<file path="src/rtl/hex_display_pager.sv">
// hex_display_pager: pages/freezes a 32-bit debug word onto four active-low 7-seg digits.
// Define HEX_AUTOSCROLL_EN to also flip pages automatically every SCROLL_CYCLES while live.
module hex_display_pager #(
  parameter int DEBOUNCE_CYCLES = 1_250_000,
  parameter int SCROLL_CYCLES   = 125_000_000
) (
  input  logic        external_clk,
  input  logic        rst,
  input  logic [31:0] value_in,
  input  logic        key_page_n,
  input  logic        key_freeze_n,
  output logic [6:0]  hex0,
  output logic [6:0]  hex1,
  output logic [6:0]  hex2,
  output logic [6:0]  hex3,
  output logic        page_led,
  output logic        frozen_led
);
  localparam int DW = $clog2(DEBOUNCE_CYCLES + 1);
  localparam logic [6:0] SEG [16] = '{
    7'h40, 7'h79, 7'h24, 7'h30, 7'h19, 7'h12, 7'h02, 7'h78,
    7'h00, 7'h10, 7'h08, 7'h03, 7'h46, 7'h21, 7'h06, 7'h0E
  };
  logic [1:0]    sync1_q, sync2_q, db_q, db_d, flip, press;
  logic [DW-1:0] cnt_q [2];
  logic [DW-1:0] cnt_d [2];
  logic          page_q, page_d, frozen_q, frozen_d;
  logic [31:0]   snap_q, snap_d, src;
  logic [15:0]   half;
  logic [6:0]    hex_q [4];
  logic [6:0]    hex_d [4];
  // bit 0 is the page key, bit 1 the freeze key
  always_comb begin
    for (int k = 0; k < 2; k++) begin
      flip[k]  = sync2_q[k] != db_q[k] && cnt_q[k] == DW'(DEBOUNCE_CYCLES - 1);
      db_d[k]  = flip[k] ? sync2_q[k] : db_q[k];
      cnt_d[k] = (sync2_q[k] == db_q[k] || flip[k]) ? '0 : cnt_q[k] + 1'b1;
      press[k] = flip[k] & ~sync2_q[k];
    end
  end
  always_comb begin
    frozen_d = press[1] ? ~frozen_q : frozen_q;
    snap_d   = (press[1] & ~frozen_q) ? value_in : snap_q;
    src      = frozen_q ? snap_q : value_in;
    half     = page_q ? src[31:16] : src[15:0];
    for (int n = 0; n < 4; n++) hex_d[n] = SEG[half[4*n +: 4]];
  end
`ifdef HEX_AUTOSCROLL_EN
  localparam int SW = $clog2(SCROLL_CYCLES + 1);
  logic [SW-1:0] scroll_q, scroll_d;
  logic          wrap;
  // a manual press and a wrap on the same cycle collapse into one toggle
  always_comb begin
    wrap     = ~frozen_q && scroll_q == SW'(SCROLL_CYCLES - 1);
    page_d   = page_q ^ (press[0] | wrap);
    scroll_d = (press[0] | frozen_q | wrap) ? '0 : scroll_q + 1'b1;
  end
  always_ff @(posedge external_clk) scroll_q <= rst ? '0 : scroll_d;
`else
  logic unused_scroll;
  assign unused_scroll = ^SCROLL_CYCLES;
  assign page_d = page_q ^ press[0];
`endif
  always_ff @(posedge external_clk) begin
    if (rst) begin
      sync1_q  <= '1;
      sync2_q  <= '1;
      db_q     <= '1;
      cnt_q    <= '{default: '0};
      page_q   <= 1'b0;
      frozen_q <= 1'b0;
      snap_q   <= '0;
      hex_q    <= '{default: 7'h7F};
    end else begin
      sync1_q  <= {key_freeze_n, key_page_n};
      sync2_q  <= sync1_q;
      db_q     <= db_d;
      cnt_q    <= cnt_d;
      page_q   <= page_d;
      frozen_q <= frozen_d;
      snap_q   <= snap_d;
      hex_q    <= hex_d;
    end
  end
  assign hex0       = hex_q[0];
  assign hex1       = hex_q[1];
  assign hex2       = hex_q[2];
  assign hex3       = hex_q[3];
  assign page_led   = page_q;
  assign frozen_led = frozen_q;
endmodule

</file>
<file path="config.mk">
export PLATFORM = ihp-sg13g2
export DESIGN_NAME = hex_display_pager
export DESIGN_NICKNAME = d
export VERILOG_FILES = /design/src/rtl/hex_display_pager.sv
export SDC_FILE = /design/constraint.sdc
export NUM_CORES = 1
export LEC_CHECK = 0
export BUFFER_PORTS_ARGS = -buffer_cell sg13g2_buf_2
export CAP_MARGIN = 25
export CORE_AREA = 22 22 176 179
export CTS_CLUSTER_DIAMETER = 150
export CTS_CLUSTER_SIZE = 5
export DETAILED_ROUTE_END_ITERATION = 8
export DIE_AREA = 0 0 198 201
export GPL_TIMING_DRIVEN = 0
export HOLD_SLACK_MARGIN = 0.08
export PLACE_DENSITY_LB_ADDON = 0.08
export SETUP_SLACK_MARGIN = 0.15
export SLEW_MARGIN = 15
export SYNTH_ARGS = -nofsm -noshare
export SYNTH_HDL_FRONTEND = slang
export SYNTH_SLANG_ARGS = --single-unit
export TNS_END_PERCENT = 100
</file>
<file path="constraint.sdc">
create_clock -name external_clk -period 1.35 [get_ports external_clk]
set_input_delay 0.135 -clock external_clk [delete_from_list [all_inputs] [get_ports external_clk]]
set_output_delay 0.135 -clock external_clk [all_outputs]
set_load 0.05 [all_outputs]
</file>
==> results of run 1 <==
[tightest hold or removal path, cell delays in order]
cell and delay (ns):
buf_1 0.14, a21oi_1 0.10, o21ai_1 0.07
[worst max-delay path by stage]
stage | from | endpoint | slack, ns | depth (start not counted)
6_report | cnt_q[3] | snap_q[18] | 0.02 | 9
5_1_grt | cnt_q[21] | cnt_q[40] | -0.08 | 10
4_1_cts | cnt_q[3] | snap_q[18] | 0.04 | 9
3_5_place_dp | frozen_led | snap_q[18] | -0.66 | 11
3_3_place_gp | sync2_q[1] | snap_q[18] | -0.03 | 7
2_1_floorplan | page_led | hex2[1] | 0.14 | 7
[cells in the final DEF (no fill, tap or decap), types with 2 or more instances in the layout]
master and n:
tiehi 110, buf_1 100, dfrbpq_1 92, buf_2 84
nand2_2 58, buf_8 45, buf_16 40, a21oi_2 40
nor2_1 40, dlygate4sd3_1 34, nor2_2 33, nand2_1 30
xor2_1 26, nand3_1 26, xnor2_1 23, o21ai_1 19
inv_1 18, dfrbpq_2 18, nand4_1 16, mux4_1 16
a21oi_1 14, nor2b_1 10, and2_1 9, nor4_2 8
nor2b_2 8, or2_1 7, nand2b_1 7, a221oi_1 7
buf_4 6, or3_1 4, mux2_1 4, nor3_2 4
and2_2 3, and4_1 2, inv_2 2
[state kept, by name (all words and copies together), names as in the netlist]
name        flops
page_led        1
snap_q         32
hex0            7
hex1            7
hex2            7
sync1_q         2
cnt_q          42
sync2_q         2
db_q            2
hex3            7
frozen_led      1
[per-stage QoR]
stage	instance area, sq um	std cells	hold WS, ns
after floorplan	11300	705	0.240
after global placement	11900	769	0.282
after detailed placement	12100	800	0.286
after CTS	15600	938	0.160
after global routing	16400	969	0.165
final	16400	969	0.180
[power groups by stage]
stage                     logic [W]  clock network (W)  registers [W]
after floorplan            0.000213                  0        0.00458
after global placement     0.000463                  0        0.00448
after detailed placement   0.000485                  0        0.00448
after CTS                  0.000639            0.00290        0.00444
after global routing       0.000762            0.00301        0.00444
final                      0.000716            0.00284        0.00444
[kinds of logic after synthesis]
group	count (synthesis)
simple gates	269
buf+inv	65
flops	110
xor+xnor	49
compound gates	82
other cells	1
mux	20
[repair_timing]
item / CTS / global route
setup buffers: 73 / 31
hold buffers: 34 / 0
resized for setup: 224 / 101
hold endpoints to repair: 34 / 0
pin swaps: 90 / 65
cloned: 0 / 0
endpoints found under the setup margin: 104 / 105
[routing by layer]
metal   track usage, %  vias up
Metal1               -     2739
Metal2            20.2     2313
Metal3            11.6       96
Metal4          0.0913        0
Metal5               0        -
[area by class of cell]
type,count,area [sq um]
fill,1056,7360
sequential,110,5420
multi-input combinational,420,5110
timing repair buffer,233,3220
buffer,47,951
clock buffer,29,836
tie,110,798
inverter,18,102
clock inverter,2,10.9
==> impl_metrics.toml, run 1 <==
[sta]
hold_viol = 0
fin_crit_ns = 1.33
fmax_ghz = 0.750
setup_viol = 0
drv_fanout = 1
rsz0062_at_grt = "yes"
relSlewSlack_pct = 86.1
tightestPinTransition_ns = 0.348
period_share_pct = 98.8
skew_ns = 0.00512
setup_slack_ns = 0.0163
totalNegativeSetupSlack_ns = 0
slew_viol_final = 0

[clocking]
tritoncts = "done"
path_clk_slew_ns = 0.03
clock_sinks = 110
cts_root_buf = "buf_8"
clk_path_buf_depth = 2
h-tree-depth = 4
insertion_delay_ns = 0.30
cts_buffers = 17

[detailed_routing]
drtIter0Drc = 213
route.top_layer_used = "Metal4"
drc = 0
first_pass_iters = 4
ant_nets = 0
wl_metal2_mm = 13.2
vias = 5148
wl_metal4_um = 479
drt_wl_total_mm = 23.2
wl_metal3_mm = 9.57
via_per_inst = 5.31
wire_per_inst_um = 24.0

[floorplanning]
die_w_um = 198
dieArea_sq_mm = 0.0398
ioPinCount = 66
start_util_pct = 43.9
die_h_um = 201
core_sq_mm = 0.0238
rows = 41
tap_cells = 0

[worst_setup_path]
crit_type = "register to register"
crit_path_max_incr_delay_ns = 0.23
crit_chain = "nand4_1 -> buf_2 -> nor4_2 -> and4_1 -> buf_8 -> buf_16 -> buf_16 -> nand2_2 -> a21oi_2"
cp_common_cell = "buf_16"
r2r-end = "snap_q[18]"
crit_buf_inv = 4
crit_slowest_cell = "and4_1"
r2r-start = "cnt_q[3]"
cpLargestDelayFamily = "simple AND/OR/NAND/NOR gates"
cp-end-kind = "register"
crit_required_ns = 1.52
path_max_fanout = 8
r2r.worst_path.cells = 9
r2r_setup_slack_ns = 0.02
crit_path_start_kind = "register"
crit_arrival_ns = 1.50

[grt]
overflow = 0
grt_usage_pct = 7.70
grt_max_degree = 17
grt_pass1_wl_mm = 34.6
grt_pass1_vias = 5141
antenna_found_initial = 0

[power_and_ir_drop]
switchingPower_w = 0.00136
clockPowerShare_pct = 35.6
power.total_w = 0.00800
vdd_ir_drop_max_mv = 10.7
p_leak_nw = 616
p_int_w = 0.00664
p_per_area_mw_per_mm2 = 486
swShare_pct = 17.0
power.share.sequential_pct = 55.5
combPwrFrac_pct = 8.9

[synth]
synth_top_cell_area_share_pct = 51.5
yosys-top-cells-count = "110 x dfrbpq_1, 88 x nand2_1, 71 x nor2_1"
syn_area_per_cell_sq_um = 17.5
synth_top_area_cell = "dfrbpq_1"
syn_inst = 596
ys_ff_latch = 110
synthMuxAreaShare_pct = 6.52
synth_comb_area_leader = "simple AND/OR/NAND/NOR gates"
synth_most_common_cell = "dfrbpq_1"
synth_xor_area_share_pct = 6.80
synth_compound_area_share_pct = 7.53
ys_seq_area_share_pct = 51.5
synth_ff_type = "dfrbpq_1"
synthTopCellsByArea = "dfrbpq_1 52%, nand2_1 6.1%, mux4_1 5.8%, nor2_1 4.9%, a21oi_1 4.7%"
synth_cell_types = 34
netlist_area_sq_mm = 0.0105
yosys_warnings = 1
synthSimpleGateAreaFrac_pct = 21.7

[placed_design]
place_ws_ns = -0.662
io_buffers = 64
gp_congestion = 0.515
dp_hpwl_mm = 15.3

[layout]
drive_gt1_share_pct = 36.0
syn_to_final_growth_pct = 57.3
fin_util_pct = 69.1
nets = 993
antenna_cells = 0

[job]
maxCapViolations = 0

[min_path]
min_path_cells = 3
whs_endpoint = "hex0[5]"
min-delay-start = "rst"
hold_class = "input port to register"

[status]
violations = "max-fanout violations"
status = "complete, but fails checks"
No activity file was read; power rests on OpenSTA's default activity.
==> run 2, diff against run 1 <==
Settings changed: ABC_AREA set to 1, CORE_AREA 22 22 176 179 to 22 22 172 175, DIE_AREA 0 0 198 201 to 0 0 194 197.
==> impl_metrics.toml, run 2 <==
[synth]
syn_inst = 664
yosys_warnings = 1
synthMuxAreaShare_pct = 0
synth_most_common_cell = "nor2_1"
syn_area_per_cell_sq_um = 15.0
ys_ff_latch = 110
synthTopCellsByArea = "dfrbpq_1 54%, nor2_1 8.4%, inv_1 5.5%, nand2_1 5.3%, nor3_1 4.4%"
synth_cell_types = 26
synth_top_cell_area_share_pct = 54.2
ys_seq_area_share_pct = 54.2
synth_top_area_cell = "dfrbpq_1"
synth_ff_type = "dfrbpq_1"
synth_comb_area_leader = "simple AND/OR/NAND/NOR gates"
netlist_area_sq_mm = 0.00994
synthSimpleGateAreaFrac_pct = 26.2
synth_xor_area_share_pct = 0.292
yosys-top-cells-count = "115 x nor2_1, 110 x dfrbpq_1, 101 x inv_1"
synth_compound_area_share_pct = 11.7

[status]
violations = "max-fanout violations, negative setup slack"
status = "complete, but fails checks"

[placed_design]
dp_hpwl_mm = 15.9
io_buffers = 64
place_ws_ns = -0.648
gp_congestion = 0.505

[detailed_routing]
via_per_inst = 5.37
drtIter0Drc = 331
ant_nets = 0
drt_wl_total_mm = 25.8
first_pass_iters = 5
drc = 0
vias = 6007
wire_per_inst_um = 23.1

[sta]
rsz0062_at_grt = "yes"
tightestPinTransition_ns = 0.219
setup_slack_ns = -0.295
period_share_pct = 122
skew_ns = 0.00403
slew_viol_final = 0
setup_viol = 106
relSlewSlack_pct = 91.3
drv_fanout = 1
hold_viol = 0
fmax_ghz = 0.608
fin_crit_ns = 1.64

[floorplanning]
dieArea_sq_mm = 0.0382
die_w_um = 194
start_util_pct = 43.9
die_h_um = 197
tap_cells = 0
ioPinCount = 66
core_sq_mm = 0.0226
rows = 40

[grt]
grt-busiest-layer = "Metal2"
grt_pass1_wl_mm = 38.4
grt_pass1_vias = 5728
antenna_found_initial = 0
metal3_usage_pct = 11.6
grt_usage_pct = 8.80
grt_max_degree = 17
grt_util_metal4_pct = 0.256
overflow = 0
grtUsagemetal2_pct = 24.8

[job]
maxCapViolations = 0

[power_and_ir_drop]
vdd_ir_drop_max_mv = 8.83
p_leak_nw = 525
power.share.sequential_pct = 56.2
combPwrFrac_pct = 8.0
swShare_pct = 17.3
p_int_w = 0.00653
clockPowerShare_pct = 35.8
switchingPower_w = 0.00136
p_per_area_mw_per_mm2 = 472

[layout]
mostFrequentLayoutCells = "164 x buf_1, 110 x tiehi, 104 x buf_2"
final_common_cell = "buf_1"
syn_to_final_growth_pct = 68.2
antenna_cells = 0
fin_util_pct = 73.9
max_flop_register = "cnt_q"
nets = 1144
largest_reg_flops = 42
fill_cells = 968
largestRegisters = "cnt_q: 42 flops, snap_q: 32 flops"
drive_gt1_share_pct = 36.0

[worst_setup_path]
crit_arrival_ns = 1.83
path_max_fanout = 3
crit_required_ns = 1.54
cp-end-kind = "register"
crit_type = "register to register"
crit_path_start_kind = "register"
r2r_setup_slack_ns = -0.29

[clocking]
tritoncts = "done"
insertion_delay_ns = 0.30
path_clk_slew_ns = 0.03
cts_buffers = 17
clock_sinks = 110
h-tree-depth = 4
cts_root_buf = "buf_8"
clk_path_buf_depth = 2

[min_path]
hold_class = "input port to register"
## run 2: changes by cell type in the layout (fill, tap and decap cells not counted), sizes merged, moves of 16 or more
cell / change
inv: +83
buf: +74
nor3: +50
nor2: +42
xor2: -25
xnor2: -22
o21ai: +20
a221oi: +19
a21oi: -18
mux4: -16
## run 2: layer usage
metal   part of all wire (%)  up-vias  wire length (um)
Metal1                     -     3075                 -
Metal4                   5.1        0              1330
Metal5                     0        -                 0
Metal2                    59     2723             15400
Metal3                    35      209              9150
## run 2: repair_timing
action	in CTS	in global routing
setup buffers	165	38
pin swaps	95	83
hold buffers	20	1
gates resized for setup	281	78
cloned	0	0
setup endpoints to repair	104	106
hold endpoints to repair	20	1
## run 2: cells by family (layout without fill, tap and decap cells)
kind of cell / after synthesis / count (layout)
buf+inv: 128 / 473
xor+xnor: 2 / 2
simple gates: 312 / 312
compound gates: 111 / 111
flops: 110 / 110
other cells: 1 / 110
## run 2: power by group through the flow
| stage | registers [W] | clock network (W) | logic, W |
|---|---|---|---|
| after detailed placement | 0.00447 | 0 | 0.000446 |
| after global placement | 0.00447 | 0 | 0.000432 |
| after floorplan | 0.00458 | 0 | 0.000189 |
| final | 0.00444 | 0.00283 | 0.000631 |
| after global routing | 0.00444 | 0.00298 | 0.000677 |
| after CTS | 0.00443 | 0.00287 | 0.000580 |
## run 2: worst paths after layout
kind / start / to / cells past startpoint
min: value_in[22] / snap_q[22] / 3
max: cnt_q[1] / cnt_q[11] / 18
min reg2reg: sync1_q[1] / sync2_q[1] / 1
max reg2reg: cnt_q[1] / cnt_q[11] / 18
## run 2: critical path: stages, from the launching register on
cell      delay, ns
dfrbpq_2       0.19
nand2_2        0.06
nor3_2         0.09
nand4_1        0.11
buf_2          0.11
nor3_2         0.08
buf_1          0.10
buf_1          0.07
buf_1          0.07
buf_1          0.06
buf_1          0.07
buf_1          0.08
buf_1          0.07
buf_1          0.07
buf_2          0.09
nand2_2        0.05
inv_2          0.04
nand2_2        0.05
nor2b_1        0.07
## run 2: stage by stage
step / cell area [sq um] / power (W) / TNS (ns) / hold slack (ns) / std cells
after global routing: 16700 / 0.00809 / -26.18 / 0.0950 / 1118
after global placement: 11600 / 0.00490 / -15.99 / 0.255 / 837
final: 16700 / 0.00789 / -16.23 / 0.102 / 1118
after floorplan: 11000 / 0.00477 / -1.11 / 0.232 / 773
after detailed placement: 11800 / 0.00492 / -33.34 / 0.260 / 865
after CTS: 16000 / 0.00789 / -13.98 / 0.0811 / 1079
## run 2: final cells by class
cell class / instances / area, sq um / area share, %
inverter: 101 / 630 / 3.76
timing repair buffer: 316 / 3780 / 22.6
sequential: 110 / 5410 / 32.4
clock buffer: 27 / 822 / 4.91
tie: 110 / 798 / 4.77
buffer: 27 / 657 / 3.93
multi-input combinational: 425 / 4610 / 27.6
clock inverter: 2 / 10.9 / 0.0651
==> run 3, diff against run 2 <==
Settings changed: BUFFER_PORTS_ARGS -buffer_cell sg13g2_buf_2 to -buffer_cell sg13g2_buf_4.
==> impl_metrics.toml, run 3 (synthesized netlist as in run 2, its figures left out) <==
[status]
status = "complete, but fails checks"
violations = "max-fanout violations, negative setup slack"

[layout]
nets = 1165
syn_to_final_growth_pct = 71.8
mostFrequentLayoutCells = "184 x buf_1, 110 x tiehi, 101 x dfrbpq_1"
drive_gt1_share_pct = 34.9
fin_util_pct = 75.4
fin_cells = 1139
max_flop_register = "cnt_q"
fill_cells = 889
antenna_cells = 0
largestRegisters = "cnt_q: 42 flops, snap_q: 32 flops"
final_common_cell = "buf_1"
largest_reg_flops = 42

[power_and_ir_drop]
p_per_area_mw_per_mm2 = 465
clockPowerShare_pct = 35.7
swShare_pct = 17.3
p_int_w = 0.00656
vdd_ir_drop_max_mv = 13.3
power.total_w = 0.00793
switchingPower_w = 0.00137
combPwrFrac_pct = 8.4
power.share.sequential_pct = 55.9
p_leak_nw = 521

[sta]
fmax_ghz = 0.538
totalNegativeSetupSlack_ns = -19.19
fin_crit_ns = 1.86
hold_viol = 0
relSlewSlack_pct = 90.9
whs_ns = 0.0817
tightestPinTransition_ns = 0.227
slew_viol_final = 0
skew_ns = 0.00346
rsz0062_at_grt = "yes"
setup_slack_ns = -0.510
drv_fanout = 1
setup_viol = 103
period_share_pct = 138

[placed_design]
io_buffers = 64
dpl.cell_count = 865
gp_congestion = 0.503
dp_hpwl_mm = 15.6

[floorplanning]
die_w_um = 194
core_sq_mm = 0.0226
start_util_pct = 43.9
dieArea_sq_mm = 0.0382
rows = 40
tap_cells = 0
die_h_um = 197
ioPinCount = 66

[worst_setup_path]
crit_type = "register to register"
crit_slowest_cell = "dfrbpq_2"
cp-end-kind = "register"
r2r-end = "cnt_q[2]"
cp-endpoint = "cnt_q[2]"
crit_path_start_kind = "register"
r2r_setup_slack_ns = -0.51
crit_start = "cnt_q[1]"
r2r.worst_path.cells = 22
crit_required_ns = 1.54
r2r-start = "cnt_q[1]"
crit_arrival_ns = 2.05
crit_chain = "nand2_2 -> buf_2 -> buf_2 -> buf_2 -> buf_1 -> buf_1 -> buf_1 -> buf_1 -> buf_1 -> buf_1 -> buf_1 -> buf_2 -> buf_1 -> buf_2 -> buf_1 -> buf_2 -> buf_1 -> buf_2 -> buf_8 -> nor2_2 -> buf_2 -> nor3_2"
path_max_fanout = 2
crit_path_max_incr_delay_ns = 0.19
cp_common_cell = "buf_1"

[grt]
grt_max_degree = 17
grt_usage_pct = 9.07
overflow = 0
antenna_found_initial = 0
grt_pass1_wl_mm = 39.3
grt_pass1_vias = 5834

[clocking]
insertion_delay_ns = 0.30
cts_buffers = 17
tritoncts = "done"
cts_root_buf = "buf_8"
h-tree-depth = 4
path_clk_slew_ns = 0.03
clk_path_buf_depth = 2
clock_sinks = 110

[detailed_routing]
drtIter0Drc = 472
route.top_layer_used = "Metal5"
vias = 6267
drc = 0
ant_nets = 0
wl_metal3_mm = 9.89
wire_per_inst_um = 24.5
wl_metal2_mm = 15.9
first_pass_iters = 4
via_per_inst = 5.50
drt_wl_total_mm = 27.9
wl_metal4_mm = 2.08

[min_path]
hold_class = "input port to register"

[job]
maxCapViolations = 0
[run 3: layout make-up]
type | count | area [sq um] | share of cell area, %
inverter | 101 | 650 | 3.80
tie | 110 | 798 | 4.67
timing repair buffer | 337 | 4170 | 24.4
buffer | 27 | 650 | 3.80
sequential | 110 | 5410 | 31.6
clock buffer | 27 | 822 | 4.81
clock inverter | 2 | 10.9 | 0.0637
multi-input combinational | 425 | 4580 | 26.8
[run 3: worst min path at each step]
stage / from / to / slack, ns / cells after the start
floorplan: key_page_n / sync1_q[0] / 0.23 / 1
global placement: cnt_q[21] / cnt_q[21] / 0.25 / 1
CTS: value_in[8] / snap_q[8] / 0.08 / 3
detailed placement: cnt_q[0] / cnt_q[0] / 0.26 / 1
finish: value_in[22] / snap_q[22] / 0.08 / 3
global route: value_in[20] / snap_q[20] / 0.07 / 3
[run 3: routing by layer]
layer | global-route usage (%) | vias up
Metal1 | - | 3121
Metal2 | 25.1 | 2833
Metal3 | 11.9 | 307
Metal4 | 0.732 | 6
Metal5 | 0 | -
[run 3: worst max-delay path: cells and delay by family (launching register included)]
family | cells | cell delay, ns
flip-flops | 1 | 0.19
AND/OR/NAND/NOR | 3 | 0.18
buffers and inverters | 19 | 1.38
[run 3: power by group through the flow]
stage                     clock (W)  sequential [W]  combinational, W
after detailed placement          0         0.00448          0.000493
final                       0.00284         0.00444          0.000663
after global placement            0         0.00448          0.000479
after CTS                   0.00286         0.00444          0.000600
after floorplan                   0         0.00458          0.000189
after global routing        0.00300         0.00444          0.000708
[run 3: timing repair]
action,4_1_cts,5_1_grt
hold endpoints to repair,15,2
hold buffers,15,2
setup buffers,170,58
pin swaps,70,84
resized for setup,226,130
endpoints found under the setup margin,104,106
[run 3: through the flow]
step,cell area [sq um],setup WS [ns]
final,17100,-0.510
after global routing,17100,-0.614
after CTS,15900,-0.343
after detailed placement,12100,-0.604
after global placement,11900,-0.477
after floorplan,11000,-0.243
